This run uses the IHP SG13G2 PDK with a modified .lib file. The gates' delay, capacitance and power values were changed, so the results differ from those of the original IHP SG13G2. The other PDK files (.lef, .gds, wire RC) are unchanged.

### src/rtl/mem_shadow_ctrl.sv
`default_nettype none
// ============================================================================
// Module   : mem_shadow_ctrl
// Purpose  : Host read/write controller for a shadow memory, with a streaming
//            preload of the whole array from an initial-image ROM.
// Revision : 1.0 - initial release
// ============================================================================
module mem_shadow_ctrl #(
    parameter int ADDR_W       = 8,
    parameter int DATA_W       = 32,
    parameter int DEPTH        = 256,
    parameter int AUTO_PRELOAD = 1
) (
    input  logic              clk_i,
    input  logic              rst_ni,
    input  logic              req_valid_i,
    output logic              req_ready_o,
    input  logic [1:0]        req_op_i,
    input  logic [ADDR_W-1:0] req_addr_i,
    input  logic [DATA_W-1:0] req_wdata_i,
    output logic              rsp_valid_o,
    input  logic              rsp_ready_i,
    output logic [DATA_W-1:0] rsp_rdata_o,
    output logic              rsp_err_o,
    output logic [ADDR_W-1:0] shadow_addr_o,
    output logic [DATA_W-1:0] shadow_wdata_o,
    output logic              shadow_we_o,
    output logic              shadow_re_o,
    input  logic [DATA_W-1:0] shadow_rdata_i,
    output logic [ADDR_W-1:0] init_addr_o,
    input  logic [DATA_W-1:0] init_rdata_i,
    output logic              busy_o,
    output logic              preload_done_o
);

    typedef enum logic [2:0] {
        S_IDLE     = 3'd0,
        S_RD_ISSUE = 3'd1,
        S_RD_WAIT  = 3'd2,
        S_WR_ISSUE = 3'd3,
        S_RESP     = 3'd4,
        S_PL_RUN   = 3'd5,
        S_PL_LAST  = 3'd6
    } state_t;

    localparam logic [1:0]      c_op_read    = 2'd0;
    localparam logic [1:0]      c_op_write   = 2'd1;
    localparam logic [1:0]      c_op_preload = 2'd2;
    // One extra bit so DEPTH = 2**ADDR_W is representable and never wraps to 0.
    localparam logic [ADDR_W:0] c_depth      = (ADDR_W+1)'(DEPTH);
    localparam logic [ADDR_W:0] c_depth_m1   = (ADDR_W+1)'(DEPTH - 1);
    localparam logic [ADDR_W:0] c_one        = (ADDR_W+1)'(1);

    state_t              r_state;
    logic                r_req_ready;
    logic                r_rsp_valid;
    logic [DATA_W-1:0]   r_rsp_rdata;
    logic                r_rsp_err;
    logic [ADDR_W-1:0]   r_shadow_addr;
    logic [DATA_W-1:0]   r_shadow_wdata;
    logic                r_shadow_we;
    logic                r_shadow_re;
    logic [ADDR_W:0]     r_pl_idx;
    logic                r_pl_rsp;
    logic                r_auto_pend;
    logic                r_preload_done;

    logic                w_in_range;
    logic                w_pl_wr;

    assign w_in_range = ({1'b0, req_addr_i} < c_depth);
    // ROM data arrives one cycle after its address, so it feeds the write port directly.
    assign w_pl_wr    = r_shadow_we && ((r_state == S_PL_RUN) || (r_state == S_PL_LAST));

    always_ff @(posedge clk_i or negedge rst_ni) begin
        if (!rst_ni) begin
            r_state        <= S_IDLE;
            r_req_ready    <= 1'b0;
            r_rsp_valid    <= 1'b0;
            r_rsp_rdata    <= '0;
            r_rsp_err      <= 1'b0;
            r_shadow_addr  <= '0;
            r_shadow_wdata <= '0;
            r_shadow_we    <= 1'b0;
            r_shadow_re    <= 1'b0;
            r_pl_idx       <= '0;
            r_pl_rsp       <= 1'b0;
            r_auto_pend    <= (AUTO_PRELOAD != 0);
            r_preload_done <= 1'b0;
        end else begin
            case (r_state)
                S_IDLE: begin
                    if (r_auto_pend) begin
                        r_auto_pend    <= 1'b0;
                        r_pl_rsp       <= 1'b0;
                        r_pl_idx       <= '0;
                        r_preload_done <= 1'b0;
                        r_req_ready    <= 1'b0;
                        r_state        <= S_PL_RUN;
                    end else if (req_valid_i && r_req_ready) begin
                        r_req_ready <= 1'b0;
                        if (req_op_i == c_op_preload) begin
                            r_pl_rsp       <= 1'b1;
                            r_pl_idx       <= '0;
                            r_preload_done <= 1'b0;
                            r_state        <= S_PL_RUN;
                        end else if ((req_op_i == c_op_read) && w_in_range) begin
                            r_shadow_re   <= 1'b1;
                            r_shadow_addr <= req_addr_i;
                            r_state       <= S_RD_ISSUE;
                        end else if ((req_op_i == c_op_write) && w_in_range) begin
                            r_shadow_we    <= 1'b1;
                            r_shadow_addr  <= req_addr_i;
                            r_shadow_wdata <= req_wdata_i;
                            r_state        <= S_WR_ISSUE;
                        end else begin
                            r_rsp_valid <= 1'b1;
                            r_rsp_rdata <= '0;
                            r_rsp_err   <= 1'b1;
                            r_state     <= S_RESP;
                        end
                    end else begin
                        r_req_ready <= 1'b1;
                    end
                end
                S_RD_ISSUE: begin
                    r_shadow_re   <= 1'b0;
                    r_shadow_addr <= '0;
                    r_state       <= S_RD_WAIT;
                end
                S_RD_WAIT: begin
                    r_rsp_rdata <= shadow_rdata_i;
                    r_rsp_err   <= 1'b0;
                    r_rsp_valid <= 1'b1;
                    r_state     <= S_RESP;
                end
                S_WR_ISSUE: begin
                    r_shadow_we    <= 1'b0;
                    r_shadow_addr  <= '0;
                    r_shadow_wdata <= '0;
                    r_rsp_rdata    <= '0;
                    r_rsp_err      <= 1'b0;
                    r_rsp_valid    <= 1'b1;
                    r_state        <= S_RESP;
                end
                S_RESP: begin
                    if (rsp_ready_i) begin
                        r_rsp_valid <= 1'b0;
                        r_rsp_rdata <= '0;
                        r_rsp_err   <= 1'b0;
                        r_req_ready <= 1'b1;
                        r_state     <= S_IDLE;
                    end
                end
                S_PL_RUN: begin
                    r_shadow_we   <= 1'b1;
                    r_shadow_addr <= r_pl_idx[ADDR_W-1:0];
                    if (r_pl_idx == c_depth_m1) begin
                        r_pl_idx <= '0;
                        r_state  <= S_PL_LAST;
                    end else begin
                        r_pl_idx <= r_pl_idx + c_one;
                    end
                end
                S_PL_LAST: begin
                    r_shadow_we    <= 1'b0;
                    r_shadow_addr  <= '0;
                    r_preload_done <= 1'b1;
                    if (r_pl_rsp) begin
                        r_rsp_valid <= 1'b1;
                        r_rsp_rdata <= '0;
                        r_rsp_err   <= 1'b0;
                        r_state     <= S_RESP;
                    end else begin
                        r_req_ready <= 1'b1;
                        r_state     <= S_IDLE;
                    end
                end
                default: begin
                    r_state <= S_IDLE;
                end
            endcase
        end
    end

    assign req_ready_o    = r_req_ready;
    assign rsp_valid_o    = r_rsp_valid;
    assign rsp_rdata_o    = r_rsp_rdata;
    assign rsp_err_o      = r_rsp_err;
    assign shadow_addr_o  = r_shadow_addr;
    assign shadow_wdata_o = w_pl_wr ? init_rdata_i : r_shadow_wdata;
    assign shadow_we_o    = r_shadow_we;
    assign shadow_re_o    = r_shadow_re;
    assign init_addr_o    = r_pl_idx[ADDR_W-1:0];
    assign busy_o         = (r_state != S_IDLE);
    assign preload_done_o = r_preload_done;

endmodule
`default_nettype wire

### config.mk
export PLATFORM = ihp-sg13g2
export DESIGN_NAME = mem_shadow_ctrl
export DESIGN_NICKNAME = d
export VERILOG_FILES = /design/src/rtl/mem_shadow_ctrl.sv
export SDC_FILE = /design/constraint.sdc
export NUM_CORES = 1
export LEC_CHECK = 0
export ABC_AREA = 1
export BUFFER_PORTS_ARGS = -buffer_cell sg13g2_buf_2
export CORE_MARGIN = 17
export CORE_UTILIZATION = 32
export CTS_BUF_LIST = sg13g2_buf_16
export DETAILED_ROUTE_END_ITERATION = 16
export HOLD_SLACK_MARGIN = 0.02
export LIB_FILES = /design/modified/sg13g2_stdcell_typ_1p20V_25C.lib
export PLACE_DENSITY = 0.66
export REMOVE_ABC_BUFFERS = 1
export SYNTH_ARGS = -nofsm -noshare
export SYNTH_HDL_FRONTEND = slang
export SYNTH_SLANG_ARGS = --single-unit
### constraint.sdc
create_clock -name clk_i -period 1.3 [get_ports clk_i]
set_clock_uncertainty 0.15 [all_clocks]
set_input_delay 0.13 -clock clk_i [delete_from_list [all_inputs] [get_ports clk_i]]
set_output_delay 0.13 -clock clk_i [all_outputs]
set_load 0.01 [all_outputs]
### ihp-sg13g2_excerpts/config.mk
# Some lines of ihp-sg13g2/config.mk
# The design's config.mk overrides what is set with ?=.
export DONT_USE_CELLS += \
sg13g2_lgcp_1 \
sg13g2_sighold \
sg13g2_slgcp_1 \
sg13g2_dfrbp_2
export IO_PLACER_V ?= Metal2
export IO_PLACER_H ?= Metal3
export CORE_MARGIN ?= 17.5
export PLACE_DENSITY ?= 0.65
export MIN_ROUTING_LAYER    ?= Metal2
export MAX_ROUTING_LAYER    ?= Metal5
### ihp-sg13g2_excerpts/tech.lef
# Some lines of ihp-sg13g2/lef/sg13g2_tech.lef
LAYER Metal2
  TYPE ROUTING ;
  DIRECTION VERTICAL ;
  PITCH 0.48 ;
  WIDTH 0.20 ;
END Metal2
LAYER Metal3
  TYPE ROUTING ;
  DIRECTION HORIZONTAL ;
  PITCH 0.42 ;
  WIDTH 0.20 ;
END Metal3
LAYER Metal4
  TYPE ROUTING ;
  DIRECTION VERTICAL ;
  PITCH 0.48 ;
  WIDTH 0.20 ;
END Metal4
LAYER Metal5
  TYPE ROUTING ;
  DIRECTION HORIZONTAL ;
  PITCH 0.42 ;
  WIDTH 0.20 ;
END Metal5
# Some lines of ihp-sg13g2/lef/sg13g2_stdcell.lef
SITE CoreSite
  CLASS CORE ;
  SIZE 0.48 BY 3.78 ;
END CoreSite
### ihp-sg13g2_excerpts/setRC.tcl
# Some lines of ihp-sg13g2/setRC.tcl
# kohm/um and pF/um, for estimates until the routed wires are extracted.
set_layer_rc -layer Metal2 -resistance 2.53519E-03 -capacitance 1.69121E-04
set_layer_rc -layer Metal3 -resistance 1.54329E-03 -capacitance 1.82832E-04
set_layer_rc -layer Metal4 -resistance 6.31424E-04 -capacitance 1.66454E-04
set_layer_rc -layer Metal5 -resistance 6.84051E-04 -capacitance 8.57431E-05
set_wire_rc -signal -resistance 2.07259E-03 -capacitance 1.73072E-04
set_wire_rc -clock -resistance 2.48603E-03 -capacitance 1.44812E-04
### ihp-sg13g2_excerpts/modified/cells.lib
/* Modified .lib (not the original IHP SG13G2 values) */
/* An excerpt, not the whole library; the values are the modified ones that the flow read. Cells:
   for some kinds of gate, the type with the most total area after synthesis (run 1). Some cells of
   the worst setup path after synthesis (run 1) are included. Some of that path's arcs have their
   delay table, with only the index points near the path's slews and loads. Of an arc's conditions,
   only those that set its delay on the path are kept. Further tables are examples, with their first
   few index points only. Everything else is left out. */
/* /design/modified/sg13g2_stdcell_typ_1p20V_25C.lib (modified) */
library (sg13g2_stdcell_typ_1p20V_25C) {
  delay_model : table_lookup;
  capacitive_load_unit (1,pf);
  leakage_power_unit : "1pW";
  time_unit : "1ns";
  voltage_unit : "1V";
  input_threshold_pct_fall : 50;
  input_threshold_pct_rise : 50;
  nom_voltage : 1.2;
  output_threshold_pct_fall : 50;
  output_threshold_pct_rise : 50;
  slew_lower_threshold_pct_fall : 20;
  slew_lower_threshold_pct_rise : 20;
  slew_upper_threshold_pct_fall : 80;
  slew_upper_threshold_pct_rise : 80;
  power_lut_template (POWER_7x7ds1) {
    variable_1 : input_transition_time;
    variable_2 : total_output_net_capacitance;
  }
  lu_table_template (TIMING_DELAY_7x7ds1) {
    variable_1 : input_net_transition;
    variable_2 : total_output_net_capacitance;
  }
  power_lut_template (passive_POWER_7x1ds1) {
    variable_1 : input_transition_time;
  }
  cell (sg13g2_a21oi_2) {
    area : 14.5152;
    pin (Y) {
      direction : "output";
      function : "!((A1*A2)+B1)";
      max_capacitance : 0.6;
      timing () {
        related_pin : "B1";
        timing_sense : negative_unate;
        timing_type : combinational;
        when : "(A1 * !A2)";
        cell_rise (TIMING_DELAY_7x7ds1) {
          index_1 ("0.0186, 0.0966");
          index_2 ("0.001, 0.0468, 0.078");
          values ( \
            "0.0329633, 0.145302, 0.21954", \
            "0.0541645, 0.174196, 0.248625" \
          );
        }
      }
    }
    pin (A1) {
      direction : "input";
      capacitance : 0.00546426;
      rise_capacitance : 0.00541262;
      fall_capacitance : 0.00551588;
    }
    pin (A2) {
      direction : "input";
      capacitance : 0.00571546;
      rise_capacitance : 0.00580108;
      fall_capacitance : 0.00562985;
    }
    pin (B1) {
      direction : "input";
      capacitance : 0.0053017;
      rise_capacitance : 0.00543475;
      fall_capacitance : 0.00516865;
    }
  }
  cell (sg13g2_a22oi_1) {
    area : 10.8486;
    cell_leakage_power : 79.153;
    pin (Y) {
      direction : "output";
      function : "!((A1*A2)+(B1*B2))";
      max_capacitance : 0.3;
    }
    pin (A1) {
      direction : "input";
      capacitance : 0.00291739;
      rise_capacitance : 0.00289574;
      fall_capacitance : 0.00293905;
    }
    pin (A2) {
      direction : "input";
      capacitance : 0.00290995;
      rise_capacitance : 0.00295824;
      fall_capacitance : 0.00286167;
    }
    pin (B1) {
      direction : "input";
      capacitance : 0.0028556;
      rise_capacitance : 0.00298455;
      fall_capacitance : 0.00272666;
    }
    pin (B2) {
      direction : "input";
      capacitance : 0.00283447;
      rise_capacitance : 0.00289406;
      fall_capacitance : 0.00277488;
    }
  }
  cell (sg13g2_and3_1) {
    area : 12.7008;
    cell_leakage_power : 63.0647;
    pin (X) {
      direction : "output";
      function : "(A*B*C)";
      max_capacitance : 0.3;
      timing () {
        related_pin : "A";
        timing_sense : positive_unate;
        timing_type : combinational;
        cell_rise (TIMING_DELAY_7x7ds1) {
          index_1 ("0.0186, 0.0966, 0.174");
          index_2 ("0.001, 0.0234, 0.039");
          values ( \
            "0.0827084, 0.152267, 0.192713", \
            "0.111964, 0.181993, 0.222703", \
            "0.133261, 0.204702, 0.245433" \
          );
        }
      }
    }
    pin (A) {
      direction : "input";
      capacitance : 0.00261179;
      rise_capacitance : 0.00260446;
      fall_capacitance : 0.00261911;
    }
    pin (B) {
      direction : "input";
      capacitance : 0.00258984;
      rise_capacitance : 0.00263323;
      fall_capacitance : 0.00254646;
    }
    pin (C) {
      direction : "input";
      capacitance : 0.00259815;
      rise_capacitance : 0.00265391;
      fall_capacitance : 0.0025424;
    }
  }
  cell (sg13g2_buf_8) {
    area : 23.5872;
    cell_leakage_power : 429.468;
    pin (X) {
      direction : "output";
      function : "A";
      max_capacitance : 2.4;
      timing () {
        related_pin : "A";
        timing_sense : positive_unate;
        timing_type : combinational;
        cell_fall (TIMING_DELAY_7x7ds1) {
          index_1 ("0.0186, 0.0966");
          index_2 ("0.001, 0.1872, 0.312");
          values ( \
            "0.0624104, 0.127298, 0.162659", \
            "0.099196, 0.165281, 0.200702" \
          );
        }
      }
    }
    pin (A) {
      direction : "input";
      capacitance : 0.00668131;
      rise_capacitance : 0.0067929;
      fall_capacitance : 0.00656972;
    }
  }
  cell (sg13g2_dfrbpq_1) {
    area : 48.9888;
    cell_leakage_power : 306.31;
    pin (Q) {
      direction : "output";
      function : "IQ";
      max_capacitance : 0.3;
      timing () {
        related_pin : "CLK";
        timing_sense : non_unate;
        timing_type : rising_edge;
        cell_rise (TIMING_DELAY_7x7ds1) {
          index_1 ("0.0186, 0.0966");
          index_2 ("0.001, 0.0234");
          values ( \
            "0.162564, 0.230418", \
            "0.201638, 0.27009" \
          );
        }
      }
    }
    pin (CLK) {
      direction : "input";
      capacitance : 0.00207726;
      rise_capacitance : 0.00222701;
      fall_capacitance : 0.00190255;
      internal_power () {
        rise_power (passive_POWER_7x1ds1) {
          index_1 ("0.0186, 0.0966, 0.174");
          values ( \
            "0.00872697, 0.0084218, 0.00844265" \
          );
        }
      }
    }
    pin (D) {
      direction : "input";
      capacitance : 0.00106471;
      rise_capacitance : 0.00105715;
      fall_capacitance : 0.00107229;
    }
    pin (RESET_B) {
      direction : "input";
      capacitance : 0.00381499;
      rise_capacitance : 0.00382244;
      fall_capacitance : 0.00380879;
    }
    ff (IQ,IQN) {
      clear : "RESET_B'";
      clocked_on : "CLK";
      next_state : "D";
    }
  }
  cell (sg13g2_inv_1) {
    area : 5.4432;
    cell_leakage_power : 35.9118;
    pin (Y) {
      direction : "output";
      function : "!(A)";
      max_capacitance : 0.3;
    }
    pin (A) {
      direction : "input";
      capacitance : 0.00215059;
      rise_capacitance : 0.0021894;
      fall_capacitance : 0.00211178;
    }
  }
  cell (sg13g2_inv_2) {
    area : 7.2576;
    pin (Y) {
      direction : "output";
      function : "!(A)";
      max_capacitance : 0.6;
      timing () {
        related_pin : "A";
        timing_sense : negative_unate;
        timing_type : combinational;
        cell_fall (TIMING_DELAY_7x7ds1) {
          index_1 ("0.0186, 0.0966, 0.174");
          index_2 ("0.001, 0.0468, 0.078");
          values ( \
            "0.0134962, 0.0559002, 0.0828017", \
            "0.0266901, 0.0914542, 0.120931", \
            "0.0335105, 0.117928, 0.152577" \
          );
        }
      }
    }
    pin (A) {
      direction : "input";
      capacitance : 0.00425616;
      rise_capacitance : 0.0043323;
      fall_capacitance : 0.00418001;
    }
  }
  cell (sg13g2_mux2_1) {
    area : 18.144;
    cell_leakage_power : 118.243;
    pin (X) {
      direction : "output";
      function : "(!S*A0)+(S*A1)";
      max_capacitance : 0.3;
      timing () {
        related_pin : "A0";
        timing_sense : positive_unate;
        timing_type : combinational;
        cell_rise (TIMING_DELAY_7x7ds1) {
          index_1 ("0.0186, 0.0966");
          index_2 ("0.001, 0.0234, 0.039");
          values ( \
            "0.0606548, 0.114873, 0.148953", \
            "0.08792, 0.142394, 0.176548" \
          );
        }
      }
    }
    pin (A0) {
      direction : "input";
      capacitance : 0.00244688;
      rise_capacitance : 0.00248425;
      fall_capacitance : 0.00240951;
    }
    pin (A1) {
      direction : "input";
      capacitance : 0.00253846;
      rise_capacitance : 0.00257567;
      fall_capacitance : 0.00250124;
    }
    pin (S) {
      direction : "input";
      capacitance : 0.00444427;
      rise_capacitance : 0.004485;
      fall_capacitance : 0.00440355;
    }
  }
  cell (sg13g2_nand2_1) {
    area : 7.2576;
    cell_leakage_power : 36.5605;
    pin (Y) {
      direction : "output";
      function : "!(A*B)";
      max_capacitance : 0.3;
      internal_power () {
        related_pin : "B";
        rise_power (POWER_7x7ds1) {
          index_1 ("0.0186, 0.0966");
          index_2 ("0.001, 0.0234, 0.039");
          values ( \
            "0.00138107, 0.00148553, 0.00146805", \
            "0.00127306, 0.00138915, 0.00139283" \
          );
        }
      }
    }
    pin (A) {
      direction : "input";
      capacitance : 0.00265506;
      rise_capacitance : 0.00269343;
      fall_capacitance : 0.00261668;
    }
    pin (B) {
      direction : "input";
      capacitance : 0.00273987;
      rise_capacitance : 0.00284835;
      fall_capacitance : 0.00263138;
    }
  }
  cell (sg13g2_nand2_2) {
    area : 10.8864;
    pin (Y) {
      direction : "output";
      function : "!(A*B)";
      max_capacitance : 0.6;
      timing () {
        related_pin : "A";
        timing_sense : negative_unate;
        timing_type : combinational;
        cell_fall (TIMING_DELAY_7x7ds1) {
          index_1 ("0.0186, 0.0966");
          index_2 ("0.001, 0.0468");
          values ( \
            "0.0252607, 0.116923", \
            "0.0442844, 0.154595" \
          );
        }
      }
    }
    pin (A) {
      direction : "input";
      capacitance : 0.00514429;
      rise_capacitance : 0.00522948;
      fall_capacitance : 0.00505911;
    }
    pin (B) {
      direction : "input";
      capacitance : 0.00525608;
      rise_capacitance : 0.00547613;
      fall_capacitance : 0.00503603;
    }
  }
  cell (sg13g2_nor2_1) {
    area : 7.2576;
    cell_leakage_power : 50.5833;
    pin (Y) {
      direction : "output";
      function : "!(A+B)";
      max_capacitance : 0.3;
    }
    pin (A) {
      direction : "input";
      capacitance : 0.00228051;
      rise_capacitance : 0.00225914;
      fall_capacitance : 0.00230189;
    }
    pin (B) {
      direction : "input";
      capacitance : 0.00218929;
      rise_capacitance : 0.00224458;
      fall_capacitance : 0.00213401;
    }
  }
  cell (sg13g2_nor2_2) {
    area : 10.8864;
    pin (Y) {
      direction : "output";
      function : "!(A+B)";
      max_capacitance : 0.3;
      timing () {
        related_pin : "B";
        timing_sense : negative_unate;
        timing_type : combinational;
        cell_fall (TIMING_DELAY_7x7ds1) {
          index_1 ("0.0186, 0.0966, 0.174");
          index_2 ("0.001, 0.0234");
          values ( \
            "0.0167935, 0.0404688", \
            "0.0328383, 0.0739923", \
            "0.0412945, 0.0959344" \
          );
        }
      }
    }
    pin (A) {
      direction : "input";
      capacitance : 0.00435249;
      rise_capacitance : 0.0043182;
      fall_capacitance : 0.00438678;
    }
    pin (B) {
      direction : "input";
      capacitance : 0.00420324;
      rise_capacitance : 0.00431334;
      fall_capacitance : 0.00409313;
    }
  }
  cell (sg13g2_o21ai_1) {
    area : 9.072;
    cell_leakage_power : 75.984;
    pin (Y) {
      direction : "output";
      function : "!((A1+A2)*B1)";
      max_capacitance : 0.3;
      timing () {
        related_pin : "A1";
        timing_sense : negative_unate;
        timing_type : combinational;
        cell_rise (TIMING_DELAY_7x7ds1) {
          index_1 ("0.0186, 0.0966");
          index_2 ("0.001, 0.0234");
          values ( \
            "0.0895676, 0.29966", \
            "0.127767, 0.343083" \
          );
        }
      }
      internal_power () {
        related_pin : "B1";
        rise_power (POWER_7x7ds1) {
          index_1 ("0.0186, 0.0966");
          index_2 ("0.001, 0.0234");
          values ( \
            "0.00162257, 0.00211461", \
            "0.00147563, 0.00188848" \
          );
        }
      }
    }
    pin (A1) {
      direction : "input";
      capacitance : 0.00266352;
      rise_capacitance : 0.0027367;
      fall_capacitance : 0.00259035;
    }
    pin (A2) {
      direction : "input";
      capacitance : 0.00263907;
      rise_capacitance : 0.00278676;
      fall_capacitance : 0.00249139;
    }
    pin (B1) {
      direction : "input";
      capacitance : 0.00253561;
      rise_capacitance : 0.0026067;
      fall_capacitance : 0.00246452;
    }
  }
}
The following results are with the modified .lib, not the original.
# Use of the excerpt's cells after synthesis (run 1)
[synth_cell_usage]
columns = ["cell_type", "count", "total_area_um2"]
rows = [
  ["dfrbpq_1", 92, 4507.0],
  ["nand2_1", 155, 1124.9],
  ["o21ai_1", 68, 616.9],
  ["nand2_2", 37, 402.8],
  ["buf_8", 16, 377.4],
  ["inv_1", 51, 277.6],
  ["nor2_1", 29, 210.5],
  ["a22oi_1", 8, 86.8],
  ["nor2_2", 4, 43.5],
  ["a21oi_2", 2, 29.0],
  ["inv_2", 4, 29.0],
  ["mux2_1", 1, 18.1],
  ["and3_1", 1, 12.7],
  ["other types (15)", 65, 609.6],
  ["total", 533, 8345.9],
]

# Slew, load and delay along the worst setup path after synthesis (run 1)
# OpenSTA, ideal clock, no wires.
[synth_path_start]
path_kind = "flip-flop to flip-flop"
launch_clk_at_ns = 0.0000
[synth_arcs]
columns = ["cell_type", "arc", "edges", "input_slew_ns", "load_cap_pF", "arc_delay_ns", "t_out_ns"]
rows = [
  ["dfrbpq_1", "CLK to Q", "rise to rise", 0.0000, 0.0212, 0.2144, 0.2144],
  ["nor2_2", "B to Y", "rise to fall", 0.0986, 0.0124, 0.0542, 0.2687],
  ["nand2_2", "A to Y", "fall to rise", 0.0356, 0.0285, 0.0614, 0.3300],
  ["inv_2", "A to Y", "rise to fall", 0.0656, 0.0123, 0.0353, 0.3653],
  ["nand2_2", "A to Y", "fall to rise", 0.0255, 0.0044, 0.0248, 0.3900],
  ["nand2_1", "A to Y", "rise to fall", 0.0267, 0.0052, 0.0458, 0.4359],
  ["a21oi_2", "B1 to Y", "fall to rise", 0.0421, 0.0106, 0.0634, 0.4992],
  ["nand2_2", "A to Y", "rise to fall", 0.0597, 0.0302, 0.0999, 0.5992],
  ["buf_8", "A to X", "fall to fall", 0.0943, 0.0506, 0.1157, 0.7149],
  ["nand2_2", "A to Y", "fall to rise", 0.0361, 0.0027, 0.0248, 0.7397],
  ["nand2_1", "A to Y", "rise to fall", 0.0242, 0.0011, 0.0292, 0.7689],
]
[synth_path_end]
arrival_time_ns = 0.7689
required_ns = 1.0280
slack_ns = 0.2592

The following results are with the modified .lib, not the original.
==> results of run 1 <==
==> power by group <==
part / total (W) / switching [W] / internal [W]
registers: 0.00299 / 0 / 0.00299
clock network: 0.00219 / 0.000709 / 0.00148
logic: 0.000308 / 0.000121 / 0.000187
==> placed cells by master, fill, tap and decap left out <==
| cell | count |
|---|---|
| buf_4 | 2 |
| dlygate4sd3_1 | 68 |
| buf_8 | 10 |
| buf_2 | 204 |
| inv_4 | 2 |
| nor2_1 | 28 |
| dfrbpq_2 | 2 |
| nor3_2 | 3 |
| inv_2 | 3 |
| nand3b_1 | 3 |
| nand2b_1 | 1 |
| mux2_1 | 1 |
| buf_16 | 23 |
| nor3_1 | 8 |
| o21ai_1 | 68 |
| nor2b_1 | 15 |
| a21oi_2 | 2 |
| a21oi_1 | 6 |
| nand3_1 | 9 |
| inv_1 | 55 |
| nor2b_2 | 2 |
| buf_1 | 63 |
| nor4_1 | 1 |
| dfrbpq_1 | 90 |
| nand2_1 | 134 |
| and2_1 | 1 |
| a22oi_1 | 8 |
| and3_1 | 1 |
| nand2_2 | 58 |
| a21o_1 | 1 |
| nor2_2 | 5 |
==> per-layer routing <==
layer   wire length (um)  up-vias
Metal1                 -     2432
Metal2             11400     1962
Metal3              9100       80
Metal4               547        0
Metal5                 0        -
==> worst min-delay path by stage <==
stage | from | to | slack (ns) | cells after the start
floorplan | shadow_rdata_i[0] | rsp_rdata_o[0] | 0.07 | 2
global placement | r_pl_idx[8] | r_pl_idx[8] | 0.11 | 1
detailed placement | r_pl_idx[8] | r_pl_idx[8] | 0.11 | 1
CTS | req_addr_i[4] | shadow_addr_o[4] | 0.03 | 4
global route | req_addr_i[4] | shadow_addr_o[4] | 0.05 | 4
finish | req_addr_i[4] | shadow_addr_o[4] | 0.04 | 4
==> registers in the layout, indices dropped and copies added, names as in the netlist, 3 cells and up <==
register	count
r_shadow_wdata	32
r_pl_idx	9
rsp_rdata_o	32
r_state	3
shadow_addr_o	8
==> cells by family after synthesis <==
group	count (synthesis)	share of synthesized area
compound gates	85	0.0958
buf+inv	86	0.0965
flops	92	0.540
mux	1	0.00217
simple gates	269	0.265
==> Yosys cell counts <==
cell,count,area share
nand2_1,155,0.13
dfrbpq_1,92,0.54
o21ai_1,68,0.074
inv_1,51,0.033
nand2_2,37,0.048
nor2_1,29,0.025
buf_8,16,0.045
nor2b_1,16,0.017
buf_1,12,0.010
nand3_1,9,0.0098
nor3_1,9,0.0098
a22oi_1,8,0.010
a21oi_1,6,0.0065
inv_2,4,0.0035
nor2_2,4,0.0052
nand3b_1,3,0.0046
a21oi_2,2,0.0035
nor3_2,2,0.0039
a21o_1,1,0.0015
and2_1,1,0.0011
and3_1,1,0.0015
buf_2,1,0.0011
buf_4,1,0.0017
inv_4,1,0.0013
mux2_1,1,0.0022
nand2b_1,1,0.0011
nor2b_2,1,0.0015
nor4_1,1,0.0013
==> what timing repair did <==
item                                    in CTS  in global routing
pin swaps                                    2                  6
hold buffers                                68                  0
endpoints found under the setup margin      32                 93
gates resized for setup                     50                 18
setup buffers                                8                 16
endpoints found under the hold margin       68                  0
==> stage by stage <==
stage / total power (W) / utilization
after floorplan: 0.00304 / -
after global placement: 0.00320 / 0.398
after detailed placement: 0.00320 / 0.398
after CTS: 0.00552 / 0.487
after global routing: 0.00565 / 0.498
final: 0.00548 / 0.498
==> final cells by class <==
| class | instances | area [um^2] |
|---|---|---|
| timing repair buffer | 353 | 3960 |
| clock inverter | 4 | 21.8 |
| clock buffer | 17 | 771 |
| multi-input combinational | 355 | 3120 |
| sequential | 92 | 4510 |
| inverter | 56 | 321 |
| fill | 1481 | 12800 |
==> worst min-delay path: stages <==
cell and delay (ns):
buf_2 0.05, a22oi_1 0.04, nor2b_1 0.06, nor2_1 0.03
==> metrics.txt, run 1 <==
outcome=finished, violations left; violated checks=max-fanout violations, negative setup slack; die height=196 um; global route overflow=0; Well Taps=0; first-pass GRT wire length=31100 um; Horiz. Die Dim=196 um; Buffers & Inverters on Critical Path=5; initial antenna violation count=0; Metal2 Use GR=0.181; crit path launch type=flip-flop; setup TNS=-0.666 ns; GR Layer Usage Metal3=0.114; post-layout instance area=12700 um^2; critical path type=reg -> out; crit path to=shadow_wdata_o[13]; share of layout cells above drive strength 1=0.360; Setup violations, final=28; dpl ws=0.0452 ns; Metal4 Resource Use GR=0.00151; crit-path cells=inv_2 > nand2_2 > nor2_2 > nor2_2 > nor2b_2 > buf_1 > buf_8 > buf_1 > nand2_1 > o21ai_1 > buf_2; crit path from=r_state[1]; Cells after DPL=766; Routed Antenna Nets=0; Hold Slack=0.0389 ns; starting density of the core=0.327; Clock Tree Buf Depth=2; Least-Margin Pin Slew=0.186 ns; Iteration-0 DRC Markers=172; nets=985; CP max-delay cell=dfrbpq_1; DR DRC count=0; Antenna diodes=0; clock sink total=92; reg2reg start=r_state[0]; pwr dens=432 nW/um^2; Vias/cell=5.10; peak fanout along the critical path=5; Worst VDD drop=6.41 mV; Min Clock Period, post-route=1.38 ns; area grow syn2layout=52.2%; Routed WL per cell=24.1 um; worst r2r path cells=11; clk root buf=buf_16; R2R setup slack=0.08 ns; Worst path max stage delay=0.18 ns; Worst-Skew Late Latency=0.19 ns; GRT Max-Usage Layer=Metal2; CTS tree=built; Top Ports=197; final hold viol count=0; # Max-Cap Violations=0; worst reg2reg path endpoint=rsp_rdata_o[9]; Num CTS Buffers=17; post-route non-filler standard cell count=877; CP top delay family=buffers and inverters; H-tree depth=4; Ys Warns=1; IO Port Bufs=196; count of cell types in the netlist=28; core area=25500 um^2; drt total wl=21100 um; First-pass DRT Iterations=4; #FFs+latches synth=92; Seq/Total Area, Yosys=0.540; static leakage=584 nW; Site Rows=42; max-slew violations=0; vias in the first global route=4548; Hold Path Class=in -> reg; Post-DP HPWL=15800 um; Fmax=0.722 GHz; routability congestion estimate=0.564; Setup WS post-layout=-0.0846 ns; critical path required time=1.02 ns; Period Utilization, post-route=1.07; RSZ-0062 raised after global routing=true; Slew HR=0.926; crit path DAT=1.10 ns; largest net degree at the start of global routing=17; Syn Area/Cell=15.7 um^2; clock-pin slew on the worst setup and hold paths=0.02 ns; Cells after Synth=533; Levels on crit path=11; Post-DP Area=10100 um^2; gr usage total=0.0722; nature of the critical path endpoint=output port; pins over their fanout limit=1; mapped cell area=8350 um^2; die area=38200 um^2; Via Count=4474
(Power assumes the default switching activity.)
==> run 2, diff against run 1 <==
--- a/config.mk
+++ b/config.mk
@@ -6,14 +6,14 @@
 export NUM_CORES = 1
 export LEC_CHECK = 0
 export ABC_AREA = 1
-export BUFFER_PORTS_ARGS = -buffer_cell sg13g2_buf_2
 export CORE_MARGIN = 17
 export CORE_UTILIZATION = 32
 export CTS_BUF_LIST = sg13g2_buf_16
 export DETAILED_ROUTE_END_ITERATION = 16
+export DONT_BUFFER_PORTS = 1
 export HOLD_SLACK_MARGIN = 0.02
 export LIB_FILES = /design/modified/sg13g2_stdcell_typ_1p20V_25C.lib
-export PLACE_DENSITY = 0.66
+export PLACE_DENSITY = 0.57
 export REMOVE_ABC_BUFFERS = 1
 export SYNTH_ARGS = -nofsm -noshare
 export SYNTH_HDL_FRONTEND = slang
The following results are with the modified .lib, not the original.
==> metrics.txt, run 2 (synthesized netlist as in run 1, its figures left out) <==
Metal4 Resource Use GR=0.00243 (+0.000927); die area=38200 um^2 (unchanged); critical path type=reg -> out; die height=196 um (unchanged); multi-input logic area=3100 um^2 (-0.93%); GRT Max-Usage Layer=Metal2; Hold Path Class=in -> reg; setup TNS=-0.486 ns (+0.180 ns); crit path DAT=1.07 ns (-0.03 ns); Setup WS post-layout=-0.0478 ns (+0.0368 ns); Iteration-0 DRC Markers=137 (-20%); Post-DP HPWL=14300 um (-9.7%); Site Rows=42 (unchanged); leading cell type in the layout, fill and taps excluded=nand2_1; static leakage=648 nW (+11%); share of layout cells above drive strength 1=0.183 (-0.178); pwr dens=489 nW/um^2 (+13%); critical path required time=1.02 ns (about the same); clock sink total=92 (unchanged); First-pass DRT Iterations=4 (unchanged); Horiz. Die Dim=196 um (unchanged); post-layout instance area=11100 um^2 (-13%); violated checks=max-fanout violations, negative setup slack; # Max-Cap Violations=0 (unchanged); Period Utilization, post-route=1.04 (-0.0283); first-pass GRT wire length=30000 um (-3.4%); GR Layer Usage Metal3=0.114 (-0.000623); Total Power=0.00541 W (-1.4%); Worst-Skew Late Latency=0.19 ns (about the same); initial antenna violation count=0 (unchanged); most frequent cells in the layout=nand2_1 (140), dfrbpq_1 (90), dlygate4sd3_1 (77); drt total wl=20000 um (-5.0%); Reg area=4510 um^2 (unchanged); Num CTS Buffers=17 (unchanged); peak fanout along the critical path=4 (-1); Worst VDD drop=8.44 mV (+32%); Routed WL per cell=29.5 um (+23%); Antenna diodes=0 (unchanged); post-route non-filler standard cell count=679 (-23%); Vias/cell=5.69 (+11%); outcome=finished, violations left; Setup violations, final=26 (-7.1%); IO Port Bufs=0 (-100%); Routed Antenna Nets=0 (unchanged); H-tree depth=4 (unchanged); crit path launch type=flip-flop; Via Count=3862 (-14%); Slew HR=0.900 (-0.0262); clk root buf=buf_16; Hold Slack=0.0551 ns (+0.0161 ns); Top Ports=197 (unchanged); clock-pin slew on the worst setup and hold paths=0.02 ns (about the same); Least-Margin Pin Slew=0.251 ns (+0.0656 ns); Clock Tree Buf Depth=2 (unchanged); starting density of the core=0.327 (unchanged); area grow syn2layout=32.4%; DR DRC count=0 (unchanged); CTS tree=built; nature of the critical path endpoint=output port; Metal2 Use GR=0.167 (-0.0132); # fillers=1491 (+0.68%); Fmax=0.742 GHz (+2.7%); gr usage total=0.0693 (-0.00285); core area=25500 um^2 (unchanged); largest net degree at the start of global routing=93 (+76); Min Clock Period, post-route=1.35 ns (-0.0368 ns); Post-DP Area=8290 um^2 (-18%); RSZ-0062 raised after global routing=true; global route overflow=0 (unchanged); max-slew violations=0 (unchanged); Cells after DPL=560 (-27%); nets=787 (-20%); final hold viol count=0 (unchanged); Well Taps=0 (unchanged); vias in the first global route=4072 (-10%); routability congestion estimate=0.571 (+1.3%); pins over their fanout limit=3 (+2)
==> run 2: per-layer routing <==
metal / vias to the layer above / wire length, um
Metal3: 68 / 9200
Metal1: 2035 / -
Metal4: 0 / 501
Metal5: - / 0
Metal2: 1759 / 10300
==> run 2: worst paths after layout <==
kind	slack, ns	start	cells after the start	to
worst max-delay path	-0.05	r_state[1]	10	shadow_wdata_o[20]
worst min register to register	0.12	r_pl_idx[8]	1	r_pl_idx[8]
worst min-delay path	0.06	req_valid_i	5	shadow_re_o
min in group asynchronous	0.43	rst_ni	2	r_state[1]
worst max register to register	0.07	r_state[0]	9	r_shadow_wdata[20]
max in group asynchronous	0.41	rst_ni	3	r_shadow_wdata[28]
==> run 2: layout make-up <==
| type | count | share of cell area |
|---|---|---|
| clock buffers | 17 | 0.0698 |
| repair buffers | 155 | 0.210 |
| inverters | 56 | 0.0297 |
| flip-flops and latches | 92 | 0.408 |
| clock inverters | 4 | 0.00197 |
| multi-input cells | 355 | 0.280 |
==> run 2: per-stage QoR <==
stage / util / setup slack [ns]
finish: 0.433 / -0.0478
global route: 0.433 / -0.134
CTS: 0.415 / -0.0612
detailed placement: 0.325 / -0.00821
global placement: 0.324 / 0.0612
floorplan: - / -0.219
==> run 2: timing repair <==
item | 4_1_cts | 5_1_grt
gates cloned | 0 | 0
endpoints found under the setup margin | 35 | 93
setup buffers | 9 | 14
hold buffers | 75 | 4
endpoints found under the hold margin | 167 | 54
pin swaps | 5 | 12
resized for setup | 40 | 43
==> run 2: report_power, final <==
part	total, W	internal, W	switching [W]
combinational	0.000210	0.000120	0.0000895
sequential	0.00299	0.00299	0
clock	0.00221	0.00148	0.000729
total	0.00541	0.00459	0.000819
==> run 2: worst max-delay path, stage by stage (launching register included) <==
cell	delay (ns)
dfrbpq_2	0.20
inv_4	0.03
nand2_2	0.04
nor2_2	0.06
nor2_2	0.04
nor2b_2	0.09
buf_8	0.10
buf_8	0.07
nand2_2	0.04
o21ai_1	0.07
buf_2	0.14
==> run 3, diff against run 2 <==
--- a/config.mk
+++ b/config.mk
@@ -5,7 +5,6 @@
 export SDC_FILE = /design/constraint.sdc
 export NUM_CORES = 1
 export LEC_CHECK = 0
-export ABC_AREA = 1
 export CORE_MARGIN = 17
 export CORE_UTILIZATION = 32
 export CTS_BUF_LIST = sg13g2_buf_16
The following results are with the modified .lib, not the original.
==> metrics.txt, run 3 <==
area grow syn2layout=28.3%; Metal4 Resource Use GR=0 (-0.00243); Via Count=3692 (-4.4%); #FFs+latches synth=92 (unchanged); Metal2 Use GR=0.160 (-0.00754); Period Utilization, post-route=1.00 (-0.0354); Least-Margin Pin Slew=0.224 ns (-0.0269 ns); Vias/cell=6.13 (+7.8%); Clock Tree Buf Depth=2 (unchanged); R2R setup slack=-0.002 ns (-0.07 ns); critical path type=reg -> reg; Ys Warns=1 (unchanged); gr usage total=0.0667 (-0.00259); starting density of the core=0.330 (+0.00294); Worst VDD drop=10.8 mV (+27%); Syn Area/Cell=18.0 um^2 (+15%); outcome=finished, violations left; Seq/Total Area, Yosys=0.530 (-0.00957); multi-input logic area=3160 um^2 (+2.0%); RSZ-0062 raised after global routing=true; dpl ws=-0.0624 ns (-0.0542 ns); Worst-Skew Late Latency=0.19 ns (about the same); Reg area=4510 um^2 (about the same); Top Ports=197 (unchanged); share of layout cells above drive strength 1=0.103 (-0.0796); vias in the first global route=3867 (-5.0%); CTS tree=built; Setup WS post-layout=-0.00174 ns (+0.0460 ns); pins over their fanout limit=3 (unchanged); Synth top area share=0.530 (-0.00957); H-tree depth=4 (unchanged); violated checks=max-fanout violations, negative setup slack; nature of the critical path endpoint=flip-flop; first-pass GRT wire length=29100 um (-3.0%); drt total wl=19800 um (-0.99%); Fmax=0.768 GHz (+3.5%); reg2reg start=r_state[1]; Num CTS Buffers=17 (unchanged); IO Port Bufs=0 (unchanged); clock-pin slew on the worst setup and hold paths=0.02 ns (about the same); worst reg2reg path endpoint=rsp_rdata_o[18]; Iteration-0 DRC Markers=139 (+1.5%); First-pass DRT Iterations=4 (unchanged); post-route non-filler standard cell count=602 (-11%); max-slew violations=0 (unchanged); DR DRC count=0 (unchanged); Horiz. Die Dim=197 um (+0.74%); worst r2r path cells=6 (-3); most frequent cell after synthesis=dfrbpq_1; mapped cell area=8500 um^2 (+1.8%); nets=710 (-9.8%); Slew HR=0.911 (+0.0107); Well Taps=0 (unchanged); crit path DAT=1.20 ns (+0.13 ns); Site Rows=42 (unchanged); Antenna diodes=0 (unchanged); clock sink total=92 (unchanged); # Max-Cap Violations=0 (unchanged); ranking of synthesized cells by area=dfrbpq_1 (53%), mux2_1 (9.4%), a21o_1 (5.5%); GRT Max-Usage Layer=Metal2; initial antenna violation count=0 (unchanged); Setup violations, final=2 (-92%); Post-DP HPWL=14100 um (-1.6%); Min Clock Period, post-route=1.30 ns (-0.0460 ns); critical path required time=1.20 ns (+0.18 ns); peak fanout along the critical path=8 (+4); GR Layer Usage Metal3=0.112 (-0.00168); # fillers=1514 (+1.5%); largest area contributor in the netlist=dfrbpq_1; Cells after Synth=471 (-12%); global route overflow=0 (unchanged); Routed WL per cell=33.0 um (+12%); static leakage=663 nW (+2.3%); leading cell type in the layout, fill and taps excluded=dfrbpq_1; core area=25800 um^2 (+0.90%); Routed Antenna Nets=0 (unchanged); Synth Flop Type=dfrbpq_1; most frequent cells in the layout=dfrbpq_1 (89), dlygate4sd3_1 (76), inv_1 (51); setup TNS=-0.00279 ns (+0.483 ns); die height=197 um (+0.74%); Hold Path Class=in -> async; clk root buf=buf_16; routability congestion estimate=0.530 (-7.1%); final hold viol count=0 (unchanged); crit path launch type=flip-flop; Cells after DPL=495 (-12%); largest net degree at the start of global routing=93 (unchanged); end-of-flow core utilization=0.423 (-0.00983); top cells by count, synth=dfrbpq_1 (92), o21ai_1 (49), inv_1 (47), nand2_1 (47), mux2_1 (44); count of cell types in the netlist=31 (+11%); pwr dens=487 nW/um^2 (-0.36%); die area=38800 um^2 (+1.5%)
run 3: changes by cell type in the layout (fill, tap and decap cells not counted), sizes merged, moves of 4 or more:
cell,change
nand2,-144
mux2,+43
a21o,+36
and2,+35
nor2,-22
o21ai,-19
nor2b,-13
nand2b,+9
inv,-8
a21oi,+5
nor3,-5
nand4,+4
nor4,+4
run 3: how the worst max path moves through the flow:
stage / startpoint / endpoint / slack, ns / cells after the start
after CTS: r_state[1] / shadow_wdata_o[6] / 0.0009 / 5
after global routing: r_state[1] / rsp_rdata_o[18] / -0.08 / 6
after floorplan: r_state[0] / r_shadow_wdata[0] / -0.48 / 3
final: r_state[1] / rsp_rdata_o[18] / -0.002 / 6
after detailed placement: r_state[1] / shadow_wdata_o[19] / -0.06 / 6
after global placement: r_state[0] / shadow_addr_o[6] / -0.02 / 6
run 3: through the flow:
step                hold WS, ns  total power, W  area, um^2
finish                   0.0117         0.00531       10900
global placement         0.0866         0.00295        8430
CTS                     -0.0802         0.00531       10600
detailed placement       0.0876         0.00295        8430
floorplan                0.0809         0.00294        7920
global route             0.0283         0.00548       10900
run 3: cell families (layout without fill, tap and decap cells):
group / count (synthesis) / in the layout / synth area share
AND/OR/NAND/NOR: 135 / 135 / 0.138
multiplexers: 44 / 44 / 0.0940
AO/OA/AOI/OAI: 106 / 106 / 0.131
flip-flops: 92 / 92 / 0.530
buffers and inverters: 90 / 221 / 0.0993
XOR/XNOR: 4 / 4 / 0.00683
run 3: critical path, cell delays in order, from the launching register on:
cell,delay (ns)
dfrbpq_2,0.21
buf_2,0.09
nor2b_1,0.07
o21ai_1,0.14
and4_2,0.29
buf_8,0.12
o21ai_1,0.09
run 3: what timing repair did:
action | CTS | global route
pin swaps | 2 | 4
gates resized for setup | 17 | 24
setup endpoints to repair | 66 | 93
hold endpoints to repair | 143 | 49
hold buffers | 76 | 2
setup buffers | 7 | 2
run 3: area by class of cell:
class,instances,share of cell area
inverters,48,0.0245
clock inverters,4,0.00200
multi-input cells,289,0.290
clock buffers,17,0.0708
flip-flops and latches,92,0.414
repair buffers,152,0.199
run 3: power breakdown:
| group | internal (W) | total, W | switching (W) |
|---|---|---|---|
| combinational | 0.000131 | 0.000215 | 0.0000836 |
| clock | 0.00148 | 0.00222 | 0.000743 |
| sequential | 0.00287 | 0.00287 | 0 |
run 3: metal layers:
layer   routed length [um]  vias to the layer above
Metal5                   6                        -
Metal2               10400                     1755
Metal4                 280                        2
Metal1                   -                     1880
Metal3                9160                       55
